==> src/rtl/hazard_fwd_unit.sv <==
// Hazard detection and forwarding control for the 5-stage RV32 pipeline.
// Tracks register usage of EX/MEM/WB in a shadow pipeline; all controls are combinational from it.
module hazard_fwd_unit #(
  parameter int unsigned RAWIDTH   = 5,
  parameter bit          FWD_EN    = 1'b1,
  parameter int unsigned CNT_WIDTH = 16
) (
  input  logic                 clk,
  input  logic                 rst,
  input  logic                 id_valid,
  input  logic [RAWIDTH-1:0]   id_rs1,
  input  logic [RAWIDTH-1:0]   id_rs2,
  input  logic                 id_use_rs1,
  input  logic                 id_use_rs2,
  input  logic [RAWIDTH-1:0]   id_rd,
  input  logic                 id_reg_we,
  input  logic                 id_is_load,
  input  logic                 ex_redirect,
  output logic                 stall_pc,
  output logic                 flush_id,
  output logic                 flush_ex,
  output logic [1:0]           fwd_a,
  output logic [1:0]           fwd_b,
  output logic                 id_byp_a,
  output logic                 id_byp_b,
  output logic [CNT_WIDTH-1:0] stall_cnt,
  output logic [CNT_WIDTH-1:0] flush_cnt
);

  logic               ex_valid_q, ex_use1_q, ex_use2_q, ex_we_q, ex_load_q;
  logic [RAWIDTH-1:0] ex_rs1_q, ex_rs2_q, ex_rd_q;
  logic               mem_valid_q, mem_we_q, mem_load_q;
  logic [RAWIDTH-1:0] mem_rd_q;
  logic               wb_valid_q, wb_we_q, wb_load_q;
  logic [RAWIDTH-1:0] wb_rd_q;
  logic [CNT_WIDTH-1:0] stall_cnt_q, stall_cnt_d;
  logic [CNT_WIDTH-1:0] flush_cnt_q, flush_cnt_d;
  logic               ex_valid_d;

  // x0 is hardwired to zero, so a write to it never creates a dependency.
  function automatic logic wmatch(input logic v, input logic we,
                                  input logic [RAWIDTH-1:0] rd,
                                  input logic [RAWIDTH-1:0] src,
                                  input logic use_src);
    return v & we & (rd != '0) & (rd == src) & use_src;
  endfunction

  logic id_u1, id_u2;
  logic ex_m1, ex_m2, mem_m1, mem_m2, wb_m1, wb_m2;
  logic load_use, interlock, stall_cond;
  logic fm_a, fm_b, fw_a, fw_b;

  assign id_u1  = id_valid & id_use_rs1;
  assign id_u2  = id_valid & id_use_rs2;
  assign ex_m1  = wmatch(ex_valid_q,  ex_we_q,  ex_rd_q,  id_rs1, id_u1);
  assign ex_m2  = wmatch(ex_valid_q,  ex_we_q,  ex_rd_q,  id_rs2, id_u2);
  assign mem_m1 = wmatch(mem_valid_q, mem_we_q, mem_rd_q, id_rs1, id_u1);
  assign mem_m2 = wmatch(mem_valid_q, mem_we_q, mem_rd_q, id_rs2, id_u2);
  assign wb_m1  = wmatch(wb_valid_q,  wb_we_q,  wb_rd_q,  id_rs1, id_u1);
  assign wb_m2  = wmatch(wb_valid_q,  wb_we_q,  wb_rd_q,  id_rs2, id_u2);

  assign load_use   = FWD_EN & ex_load_q & (ex_m1 | ex_m2);
  assign interlock  = !FWD_EN & (ex_m1 | ex_m2 | mem_m1 | mem_m2);
  assign stall_cond = load_use | interlock;

  // A redirect squashes the stalled ID instruction, so it wins over the stall.
  assign stall_pc = stall_cond & !ex_redirect;
  assign flush_id = ex_redirect;
  assign flush_ex = stall_pc | ex_redirect;
  assign id_byp_a = wb_m1;
  assign id_byp_b = wb_m2;

  assign fm_a = wmatch(mem_valid_q & !mem_load_q, mem_we_q, mem_rd_q, ex_rs1_q, ex_valid_q & ex_use1_q);
  assign fm_b = wmatch(mem_valid_q & !mem_load_q, mem_we_q, mem_rd_q, ex_rs2_q, ex_valid_q & ex_use2_q);
  assign fw_a = wmatch(wb_valid_q, wb_we_q, wb_rd_q, ex_rs1_q, ex_valid_q & ex_use1_q);
  assign fw_b = wmatch(wb_valid_q, wb_we_q, wb_rd_q, ex_rs2_q, ex_valid_q & ex_use2_q);

  assign fwd_a = !FWD_EN ? 2'b00 : fm_a ? 2'b01 : fw_a ? 2'b10 : 2'b00;
  assign fwd_b = !FWD_EN ? 2'b00 : fm_b ? 2'b01 : fw_b ? 2'b10 : 2'b00;

  assign ex_valid_d  = id_valid & !stall_pc & !ex_redirect;
  assign stall_cnt_d = (stall_pc && stall_cnt_q != '1) ? stall_cnt_q + 1'b1 : stall_cnt_q;
  assign flush_cnt_d = (ex_redirect && flush_cnt_q != '1) ? flush_cnt_q + 1'b1 : flush_cnt_q;

  always_ff @(posedge clk or posedge rst) begin
    if (rst) begin
      ex_valid_q  <= 1'b0;
      ex_rs1_q    <= '0;
      ex_rs2_q    <= '0;
      ex_use1_q   <= 1'b0;
      ex_use2_q   <= 1'b0;
      ex_rd_q     <= '0;
      ex_we_q     <= 1'b0;
      ex_load_q   <= 1'b0;
      mem_valid_q <= 1'b0;
      mem_rd_q    <= '0;
      mem_we_q    <= 1'b0;
      mem_load_q  <= 1'b0;
      wb_valid_q  <= 1'b0;
      wb_rd_q     <= '0;
      wb_we_q     <= 1'b0;
      wb_load_q   <= 1'b0;
      stall_cnt_q <= '0;
      flush_cnt_q <= '0;
    end else begin
      ex_valid_q  <= ex_valid_d;
      ex_rs1_q    <= id_rs1;
      ex_rs2_q    <= id_rs2;
      ex_use1_q   <= id_use_rs1;
      ex_use2_q   <= id_use_rs2;
      ex_rd_q     <= id_rd;
      ex_we_q     <= id_reg_we;
      ex_load_q   <= id_is_load;
      mem_valid_q <= ex_valid_q;
      mem_rd_q    <= ex_rd_q;
      mem_we_q    <= ex_we_q;
      mem_load_q  <= ex_load_q;
      wb_valid_q  <= mem_valid_q;
      wb_rd_q     <= mem_rd_q;
      wb_we_q     <= mem_we_q;
      wb_load_q   <= mem_load_q;
      stall_cnt_q <= stall_cnt_d;
      flush_cnt_q <= flush_cnt_d;
    end
  end

  assign stall_cnt = stall_cnt_q;
  assign flush_cnt = flush_cnt_q;

endmodule
==> config.mk <==
export PLATFORM = ihp-sg13g2
export DESIGN_NAME = hazard_fwd_unit
export DESIGN_NICKNAME = d
export VERILOG_FILES = /design/src/rtl/hazard_fwd_unit.sv
export SDC_FILE = /design/constraint.sdc
export NUM_CORES = 1
export LEC_CHECK = 0
export BUFFER_PORTS_ARGS = -buffer_cell sg13g2_buf_2
export CAP_MARGIN = 20
export CORE_UTILIZATION = 55
export DETAILED_ROUTE_END_ITERATION = 12
export GPL_TIMING_DRIVEN = 0
export PLACE_DENSITY_LB_ADDON = 0.12
export SETUP_SLACK_MARGIN = 0.2
export SYNTH_ARGS = -nofsm -noshare
export SYNTH_HDL_FRONTEND = slang
export SYNTH_SLANG_ARGS = --single-unit
==> constraint.sdc <==
create_clock -name clk -period 2.25 [get_ports clk]
set_clock_uncertainty 0.05 [all_clocks]
set_input_delay 0.3375 -clock clk [delete_from_list [all_inputs] [get_ports clk]]
set_output_delay 0.3375 -clock clk [all_outputs]
set_load 0.01 [all_outputs]
==> flow_summary.json, run 1 <==
{
  "core_area_um2": 9860,
  "post-dp-hpwl_mm": 7.22,
  "synth_flop_cell": "dfrbpq_1",
  "finalSetupViolCount": 0,
  "final_util": 0.679,
  "grtUsageTotal": 0.0726,
  "routed.top_layer": "Metal4",
  "slew_viol_final": 0,
  "cts_num_sinks": 67,
  "power.density_nw_per_um2": 424,
  "synth_xor_area_frac": 0.156,
  "finalHoldViolCount": 0,
  "critPathLaunchType": "flip-flop",
  "status": "complete, but fails checks",
  "nets": 382,
  "cts-root-buf": "buf_4",
  "yosysWarnings": 1,
  "area_growth_pct": 20.3,
  "tns_ps": 0,
  "seq_area_frac_synth": 0.589,
  "final_cell_mix": "buf_2, dfrbpq_1, xor2_1, xnor2_1, inv_1",
  "setup_ws_ps": 355,
  "violations": "max-fanout violations",
  "clk_transition_reported_paths_ps": 30,
  "place_worst_setup_slack_ps": 478,
  "antenna_cells": 0,
  "ys_ff_latch": 67,
  "synth_comb_area_leader": "simple AND/OR/NAND/NOR gates",
  "switching_share": 0.172,
  "die-area_um2": 18400,
  "port_buffers": 63,
  "rows": 26,
  "ctsResizeCount": 0,
  "syn_area_um2": 5570,
  "grt_pass1_vias": 2258,
  "multi_input_area_um2": 2140,
  "whs_ps": 46.0,
  "end_kind": "output port",
  "first_iter_violations": 82,
  "p_seq_frac": 0.620,
  "drtPass1Iterations": 4,
  "start_util": 0.565,
  "vias": 2095,
  "postSynthAreaPerCell_um2": 21.1,
  "yosys.area_share.simple": 0.199,
  "htreeDepth": 4,
  "cts_made_buffers": 17,
  "min_period_ps": 1900,
  "tap_cells": 0,
  "drv_fanout": 1,
  "cts_max_path_buffers": 2,
  "antenna_found_initial": 0,
  "grt_first_pass_wirelength_mm": 14.5,
  "slew_headroom": 0.899,
  "switching_power_uw": 489,
  "fmax_ghz": 0.528,
  "critical_path.cell_chain": "xor2_1 -> nor4_1 -> a22oi_1 -> buf_4 -> buf_4 -> buf_1 -> nor2_1 -> buf_2",
  "io_pins": 64,
  "tritoncts": "built",
  "tightest_slew_ps": 254,
  "grt.overflow.total": 0,
  "synth-compound-area-share": 0.0221,
  "setup.worst_path.class": "flip-flop to output port",
  "crit_top_cell": "buf_4",
  "clkPwrFrac": 0.310,
  "cts_setup_buffers": 0,
  "regArea_um2": 3280,
  "routed_wl_mm": 9.25,
  "yosysUniqueCellTypes": 30,
  "critPathArrivalTime_ps": 1510,
  "cp_max_fo": 8,
  "power.leakage_uw": 0.238,
  "finalWeightedCongestion": 0.503,
  "antenna_left": 0,
  "vias_per_cell": 5.66,
  "wl_metal4_um": 107,
  "comb_power_share": 0.070,
  "netlist_instances": 264,
  "max_cap_viol_count": 0,
  "crit_path_max_incr_delay_ps": 210,
  "route.detailed.drc": 0,
  "worstPathRequired_ps": 1860,
  "cts_hold_buf": 0,
  "hold_path_class": "input port to flip-flop",
  "die_w_um": 136,
  "crit_slowest_cell": "dfrbpq_1",
  "wl_per_cell_um": 25.0,
  "muxShareOfSynthArea": 0.00651,
  "internal_power_uw": 2350,
  "drt-metal2-wl_mm": 5.36,
  "clock_latency_ps": 330,
  "syn-num-nets": 287,
  "vdd_drop_max_mv": 3.88,
  "rsz0062_at_grt": "no",
  "drive_gt1_frac": 0.265,
  "grt_max_degree": 17,
  "die_h_um": 136,
  "dr_wl_metal3_mm": 3.79,
  "fillerInstances": 474,
  "period_share": 0.842
}
[final cells by class]
class | count | area share
plain buffers | 10 | 0.0165
clock buffers | 17 | 0.0585
clock inverters | 13 | 0.0106
inverters | 7 | 0.00569
multi-input cells | 180 | 0.319
flip-flops and latches | 67 | 0.490
repair buffers | 76 | 0.0994
[power by group through the flow]
stage | clock (uW) | sequential (uW) | combinational (uW)
after detailed placement | 0 | 1780 | 204
after CTS | 893 | 1760 | 205
after global routing | 947 | 1770 | 219
after global placement | 0 | 1780 | 195
after floorplan | 0 | 1780 | 98.5
final | 880 | 1760 | 199
[path summary, 6_finish.rpt]
| check | from | endpoint | slack (ps) | cells past startpoint |
|---|---|---|---|---|
| worst max-delay path | ex_rd_q[3] | stall_pc | 350 | 8 |
| worst min-delay path | id_rd[0] | ex_rd_q[0] | 50 | 1 |
| worst max register to register | stall_cnt[1] | stall_cnt[8] | 700 | 7 |
| worst min register to register | mem_valid_q | wb_valid_q | 160 | 0 |
| max in group asynchronous | rst | flush_cnt[10] | 1210 | 5 |
| min in group asynchronous | rst | stall_cnt[5] | 400 | 3 |
[cell usage after synthesis (2+ instances only)]
library cell  instances  area share
dfrbpq_1             67        0.59
or4_1                 2      0.0052
a21oi_1               8       0.013
nand4_1              13       0.025
nor2b_1               3      0.0049
mux2_1                2      0.0065
nor3_1                3      0.0049
nand2b_1              5      0.0081
and4_1                3      0.0078
buf_2                 4      0.0065
o21ai_1               3      0.0049
nor4_2                7       0.027
xor2_1               30       0.078
nor2_1               14       0.018
and2_1                7       0.011
nor4_1               16       0.031
buf_1                 3      0.0039
nand2_1              13       0.017
xnor2_1              30       0.078
inv_1                 7      0.0068
and3_1                5       0.011
nand3_1              10       0.016
buf_4                 2      0.0052
[kinds of logic after synthesis]
family | Yosys count
compound gates | 13
xor+xnor | 60
buf+inv | 17
flops | 67
mux | 2
simple gates | 105
[registers in the layout, indices dropped and copies added (netlist names)]
name and cells:
flush_cnt 16, stall_cnt 16, ex_rd_q 5, ex_rs1_q 5, ex_rs2_q 5, mem_rd_q 5
wb_rd_q 5, ex_load_q 1, ex_use1_q 1, ex_use2_q 1, ex_valid_q 1, ex_we_q 1
mem_load_q 1, mem_valid_q 1, mem_we_q 1, wb_valid_q 1, wb_we_q 1
[per-stage QoR]
step	cells	area (um^2)	power (uW)
6_report	370	6700	2840
5_1_grt	370	6700	2940
4_1_cts	370	6700	2860
3_5_place_dp	340	6240	1980
3_3_place_gp	327	6140	1980
2_1_floorplan	264	5570	1880
[routing by layer]
metal / vias to the layer above / global-route usage
Metal5: - / 0
Metal4: 0 / 0
Metal3: 18 / 0.105
Metal2: 904 / 0.196
Metal1: 1173 / -
[worst max-delay path: cells and delay by family (launching register included)]
kind,cells,cell delay [ps]
buffers and inverters,4,460
AND/OR/NAND/NOR,2,280
flip-flops,1,210
XOR/XNOR,1,120
AO/OA/AOI/OAI,1,110
Power figures use the tool's default switching activity.
==> inputs of run 2 (changes only) <==
clock period = 2 ns   (was 2.25 ns; I/O delays follow)
==> flow_summary.json, run 2 (synthesis gave the netlist of run 1 again) <==
{
  "cts_num_sinks": 67,
  "first_iter_violations": 97,
  "power.density_nw_per_um2": 461,
  "regToRegStartpoint": "stall_cnt[1]",
  "tns_ps": 0,
  "post-dp-hpwl_mm": 7.22,
  "cts_made_buffers": 17,
  "tritoncts": "built",
  "r2r-end": "stall_cnt[8]",
  "vias_per_cell": 5.60,
  "clock_latency_ps": 330,
  "crit_slowest_cell": "dfrbpq_2",
  "slew_viol_final": 0,
  "routed_wl_mm": 9.66,
  "die_w_um": 136,
  "tightest_slew_ps": 255,
  "vdd_drop_max_mv": 4.12,
  "finalSetupViolCount": 0,
  "hold_path_class": "input port to flip-flop",
  "antenna_cells": 0,
  "power.leakage_uw": 0.228,
  "hold-path-endpoint": "ex_rs1_q[1]",
  "holdPathStages": 1,
  "port_buffers": 63,
  "status": "complete, but fails checks",
  "finalWeightedCongestion": 0.503,
  "cp_max_fo": 6,
  "setup.worst_path.class": "flip-flop to output port",
  "crit_path_max_incr_delay_ps": 200,
  "critPathLaunchType": "flip-flop",
  "nets": 401,
  "rows": 26,
  "antenna_left": 0,
  "critical_path.cell_chain": "xor2_1 -> nor4_2 -> a22oi_1 -> buf_4 -> buf_8 -> o21ai_1 -> buf_2",
  "drv_fanout": 1,
  "max_cap_viol_count": 0,
  "fmax_ghz": 0.580,
  "final_cell_mix": "buf_2, dfrbpq_1, xor2_1, xnor2_1, buf_1",
  "die_h_um": 136,
  "cts-root-buf": "buf_4",
  "critPathArrivalTime_ps": 1370,
  "die-area_um2": 18400,
  "r2r_cells": 7,
  "period_share": 0.862,
  "grt_max_degree": 17,
  "rsz0062_at_grt": "yes",
  "slew_headroom": 0.898,
  "regToRegSetupSlack_ps": 440,
  "worstPathRequired_ps": 1650,
  "grt_pass1_vias": 2277,
  "cp_top_family": "buffers and inverters",
  "htreeDepth": 4,
  "clk_transition_reported_paths_ps": 30,
  "wl_per_cell_um": 24.8,
  "layout_commonest_cell": "buf_2",
  "area_growth_pct": 25.3,
  "min_period_ps": 1720,
  "drive_gt1_frac": 0.280,
  "drtPass1Iterations": 4,
  "end_kind": "output port",
  "grtUsageTotal": 0.0738,
  "route.detailed.drc": 0,
  "hp-start": "id_rs1[1]",
  "core_area_um2": 9860,
  "io_pins": 64,
  "violations": "max-fanout violations",
  "path_buf_inv": 3,
  "grt.overflow.total": 0,
  "whs_ps": 32.0,
  "finalHoldViolCount": 0,
  "tap_cells": 0,
  "grt_first_pass_wirelength_mm": 14.7,
  "start_util": 0.565,
  "vias": 2180,
  "antenna_found_initial": 0,
  "cts_max_path_buffers": 2
}
-- run 2: changes by cell type in the layout (fill, tap and decap cells not counted), sizes merged --
cell | before | now
buf | 103 | 112
dlygate4sd3 | 0 | 10
-- run 2: per-stage QoR --
stage	cell area (um^2)	setup WS, ps	util	cells	total power [uW]
3_3_place_gp	6140	-176	0.623	327	2220
2_1_floorplan	5570	271	-	264	2110
6_report	6980	277	0.708	389	3220
5_1_grt	6980	168	0.708	389	3330
3_5_place_dp	6240	303	0.632	340	2230
4_1_cts	6800	201	0.690	376	3230
-- run 2: power by group --
group / total (uW) / switching, uW / internal (uW)
registers: 1990 / 66.0 / 1920
clock network: 990 / 369 / 621
logic: 243 / 120 / 123
total: 3220 / 556 / 2660
-- run 2: layout make-up --
cell class              instances  area, um^2
flip-flops and latches         67        3290
fillers                       446        2880
multi-input cells             180        2160
repair buffers                 95         904
clock buffers                  17         392
plain buffers                  10         120
clock inverters                13        70.8
inverters                       7        38.1
-- run 2: worst reg2reg max path: cells and delay by family, from the launching register on --
family                 cells  stage delay [ps]
XOR/XNOR                   1              110
buffers and inverters      2              310
flip-flops                 1              230
AND/OR/NAND/NOR            4              720
-- run 2: per-layer routing --
layer	up-vias	GRT usage	wire length (um)
Metal1	1210	-	-
Metal2	944	0.201	5630
Metal3	26	0.105	3870
Metal4	0	0	162
Metal5	-	0	0
-- run 2: worst max path at each step --
stage                     startpoint    endpoint  depth (start not counted)
final                     ex_rd_q[0]    flush_ex                          7
after global routing      ex_rd_q[0]    flush_ex                          7
after detailed placement   id_rs1[3]    stall_pc                          9
after floorplan                  rst   ex_load_q                          1
after global placement           rst  wb_rd_q[1]                          2
after CTS                 ex_rd_q[3]    stall_pc                          8
-- run 2: repair_timing --
action                     CTS  global route
setup endpoints to repair    2             5
resized for setup            3            10
hold buffers                 5             5
cloned                       0             0
setup buffers                1             8
pin swaps                    1             5
hold endpoints to repair     5             5
==> inputs of run 3 (changes only) <==
RECOVER_POWER = 100   (was unset)
==> flow_summary.json, run 3 (synthesis gave the netlist of run 1 again) <==
{
  "status": "complete, but fails checks",
  "violations": "max-fanout violations",
  "rsz0062_at_grt": "yes",
  "regArea_um2": 3290,
  "hold_path_class": "input port to flip-flop",
  "rows": 26,
  "routed_wl_mm": 9.67,
  "final_cell_area_um2": 6780,
  "period_share": 0.894,
  "grt_max_degree": 17,
  "slew_viol_final": 0,
  "grt.overflow.total": 0,
  "htreeDepth": 4,
  "cts_max_path_buffers": 2,
  "drv_fanout": 1,
  "clock_latency_ps": 330,
  "finalHoldViolCount": 0,
  "multi_input_area_um2": 2070,
  "antenna_found_initial": 0,
  "finalSetupViolCount": 0,
  "io_pins": 64,
  "fin_cells": 389,
  "tns_ps": 0,
  "setup.worst_path.class": "flip-flop to output port",
  "grtUsageTotal": 0.0738,
  "die_h_um": 136,
  "area_growth_pct": 21.7,
  "core_area_um2": 9860,
  "end_kind": "output port",
  "die_w_um": 136,
  "vdd_drop_max_mv": 3.68,
  "worstPathRequired_ps": 1650,
  "cts_num_sinks": 67,
  "power.density_nw_per_um2": 472,
  "final_cell_mix": "buf_1, dfrbpq_1, xor2_1, xnor2_1, nor4_1",
  "layout_commonest_cell": "buf_1",
  "route.detailed.drc": 0,
  "slew_headroom": 0.844,
  "grt_first_pass_wirelength_mm": 14.7,
  "cts-root-buf": "buf_4",
  "clk_transition_reported_paths_ps": 30,
  "start_util": 0.565,
  "cts_made_buffers": 17,
  "min_period_ps": 1790,
  "tap_cells": 0,
  "power.leakage_uw": 0.231,
  "tritoncts": "built",
  "port_buffers": 63,
  "nets": 401,
  "vias": 2174,
  "finalWeightedCongestion": 0.503,
  "tightest_slew_ps": 390,
  "max_cap_viol_count": 0,
  "cp_max_fo": 6,
  "wl_per_cell_um": 24.8,
  "post-dp-hpwl_mm": 7.22,
  "fmax_ghz": 0.559,
  "antenna_cells": 0,
  "critPathArrivalTime_ps": 1440,
  "antenna_left": 0,
  "die-area_um2": 18400,
  "vias_per_cell": 5.59,
  "first_iter_violations": 118,
  "postPlaceCellArea_um2": 6240,
  "placed_cells": 340,
  "drive_gt1_frac": 0.103,
  "fillerInstances": 486,
  "critPathLaunchType": "flip-flop",
  "final_util": 0.687,
  "drtPass1Iterations": 4,
  "grt_pass1_vias": 2277
}
## run 3: cell types whose count changed in the layout (fill, tap and decap cells not counted), moves of 4 or more
cell | previous run | this run
nor4_2 | 9 | 2
buf_1 | 23 | 77
dfrbpq_1 | 60 | 64
buf_2 | 68 | 14
dfrbpq_2 | 7 | 3
nor4_1 | 14 | 21
## run 3: path summary, 6_finish.rpt
kind | startpoint | endpoint | slack (ps) | cells after the start
setup / recovery | ex_rd_q[0] | flush_ex | 210 | 7
hold / removal | id_rs1[4] | ex_rs1_q[4] | 40 | 1
setup reg to reg | stall_cnt[1] | stall_cnt[8] | 340 | 7
hold reg to reg | mem_valid_q | wb_valid_q | 160 | 0
max in group asynchronous | rst | flush_cnt[10] | 1000 | 5
min in group asynchronous | rst | stall_cnt[5] | 360 | 3
## run 3: per-layer routing
metal	vias to the layer above	routed length, um	GRT usage
Metal1	1212	-	-
Metal4	0	101	0
Metal3	20	3910	0.105
Metal5	-	0	0
Metal2	942	5660	0.201
## run 3: through the flow
stage | total power [uW] | hold slack [ps] | setup slack, ps
final | 3200 | 43.1 | 212
after global routing | 3300 | 24.6 | 89.8
after CTS | 3230 | 5.60 | 201
after detailed placement | 2230 | 147 | 303
after global placement | 2220 | 146 | -176
after floorplan | 2110 | 142 | 271
## run 3: power breakdown
group	switching, uW	internal, uW	total [uW]
Sequential	64.8	1920	1980
Clock	371	621	992
Combinational	116	105	221
## run 3: timing repair
item	CTS	global route
pin swaps	1	5
gates resized for setup	3	10
endpoints found under the setup margin	2	5
endpoints found under the hold margin	5	5
setup buffers	1	8
hold buffers	5	5
## run 3: layout make-up
cell class,count,area share
sequential,67,0.485
multi-input combinational,180,0.306
timing repair buffer,95,0.119
clock buffer,17,0.0578
buffer,10,0.0161
clock inverter,13,0.0104
inverter,7,0.00562
## run 3: critical path: stages (launching register included)
cell and delay [ps]:
dfrbpq_1 210, xor2_1 110, nor4_1 190, a22oi_1 120, buf_4 110, buf_8 80
o21ai_1 160, buf_1 140
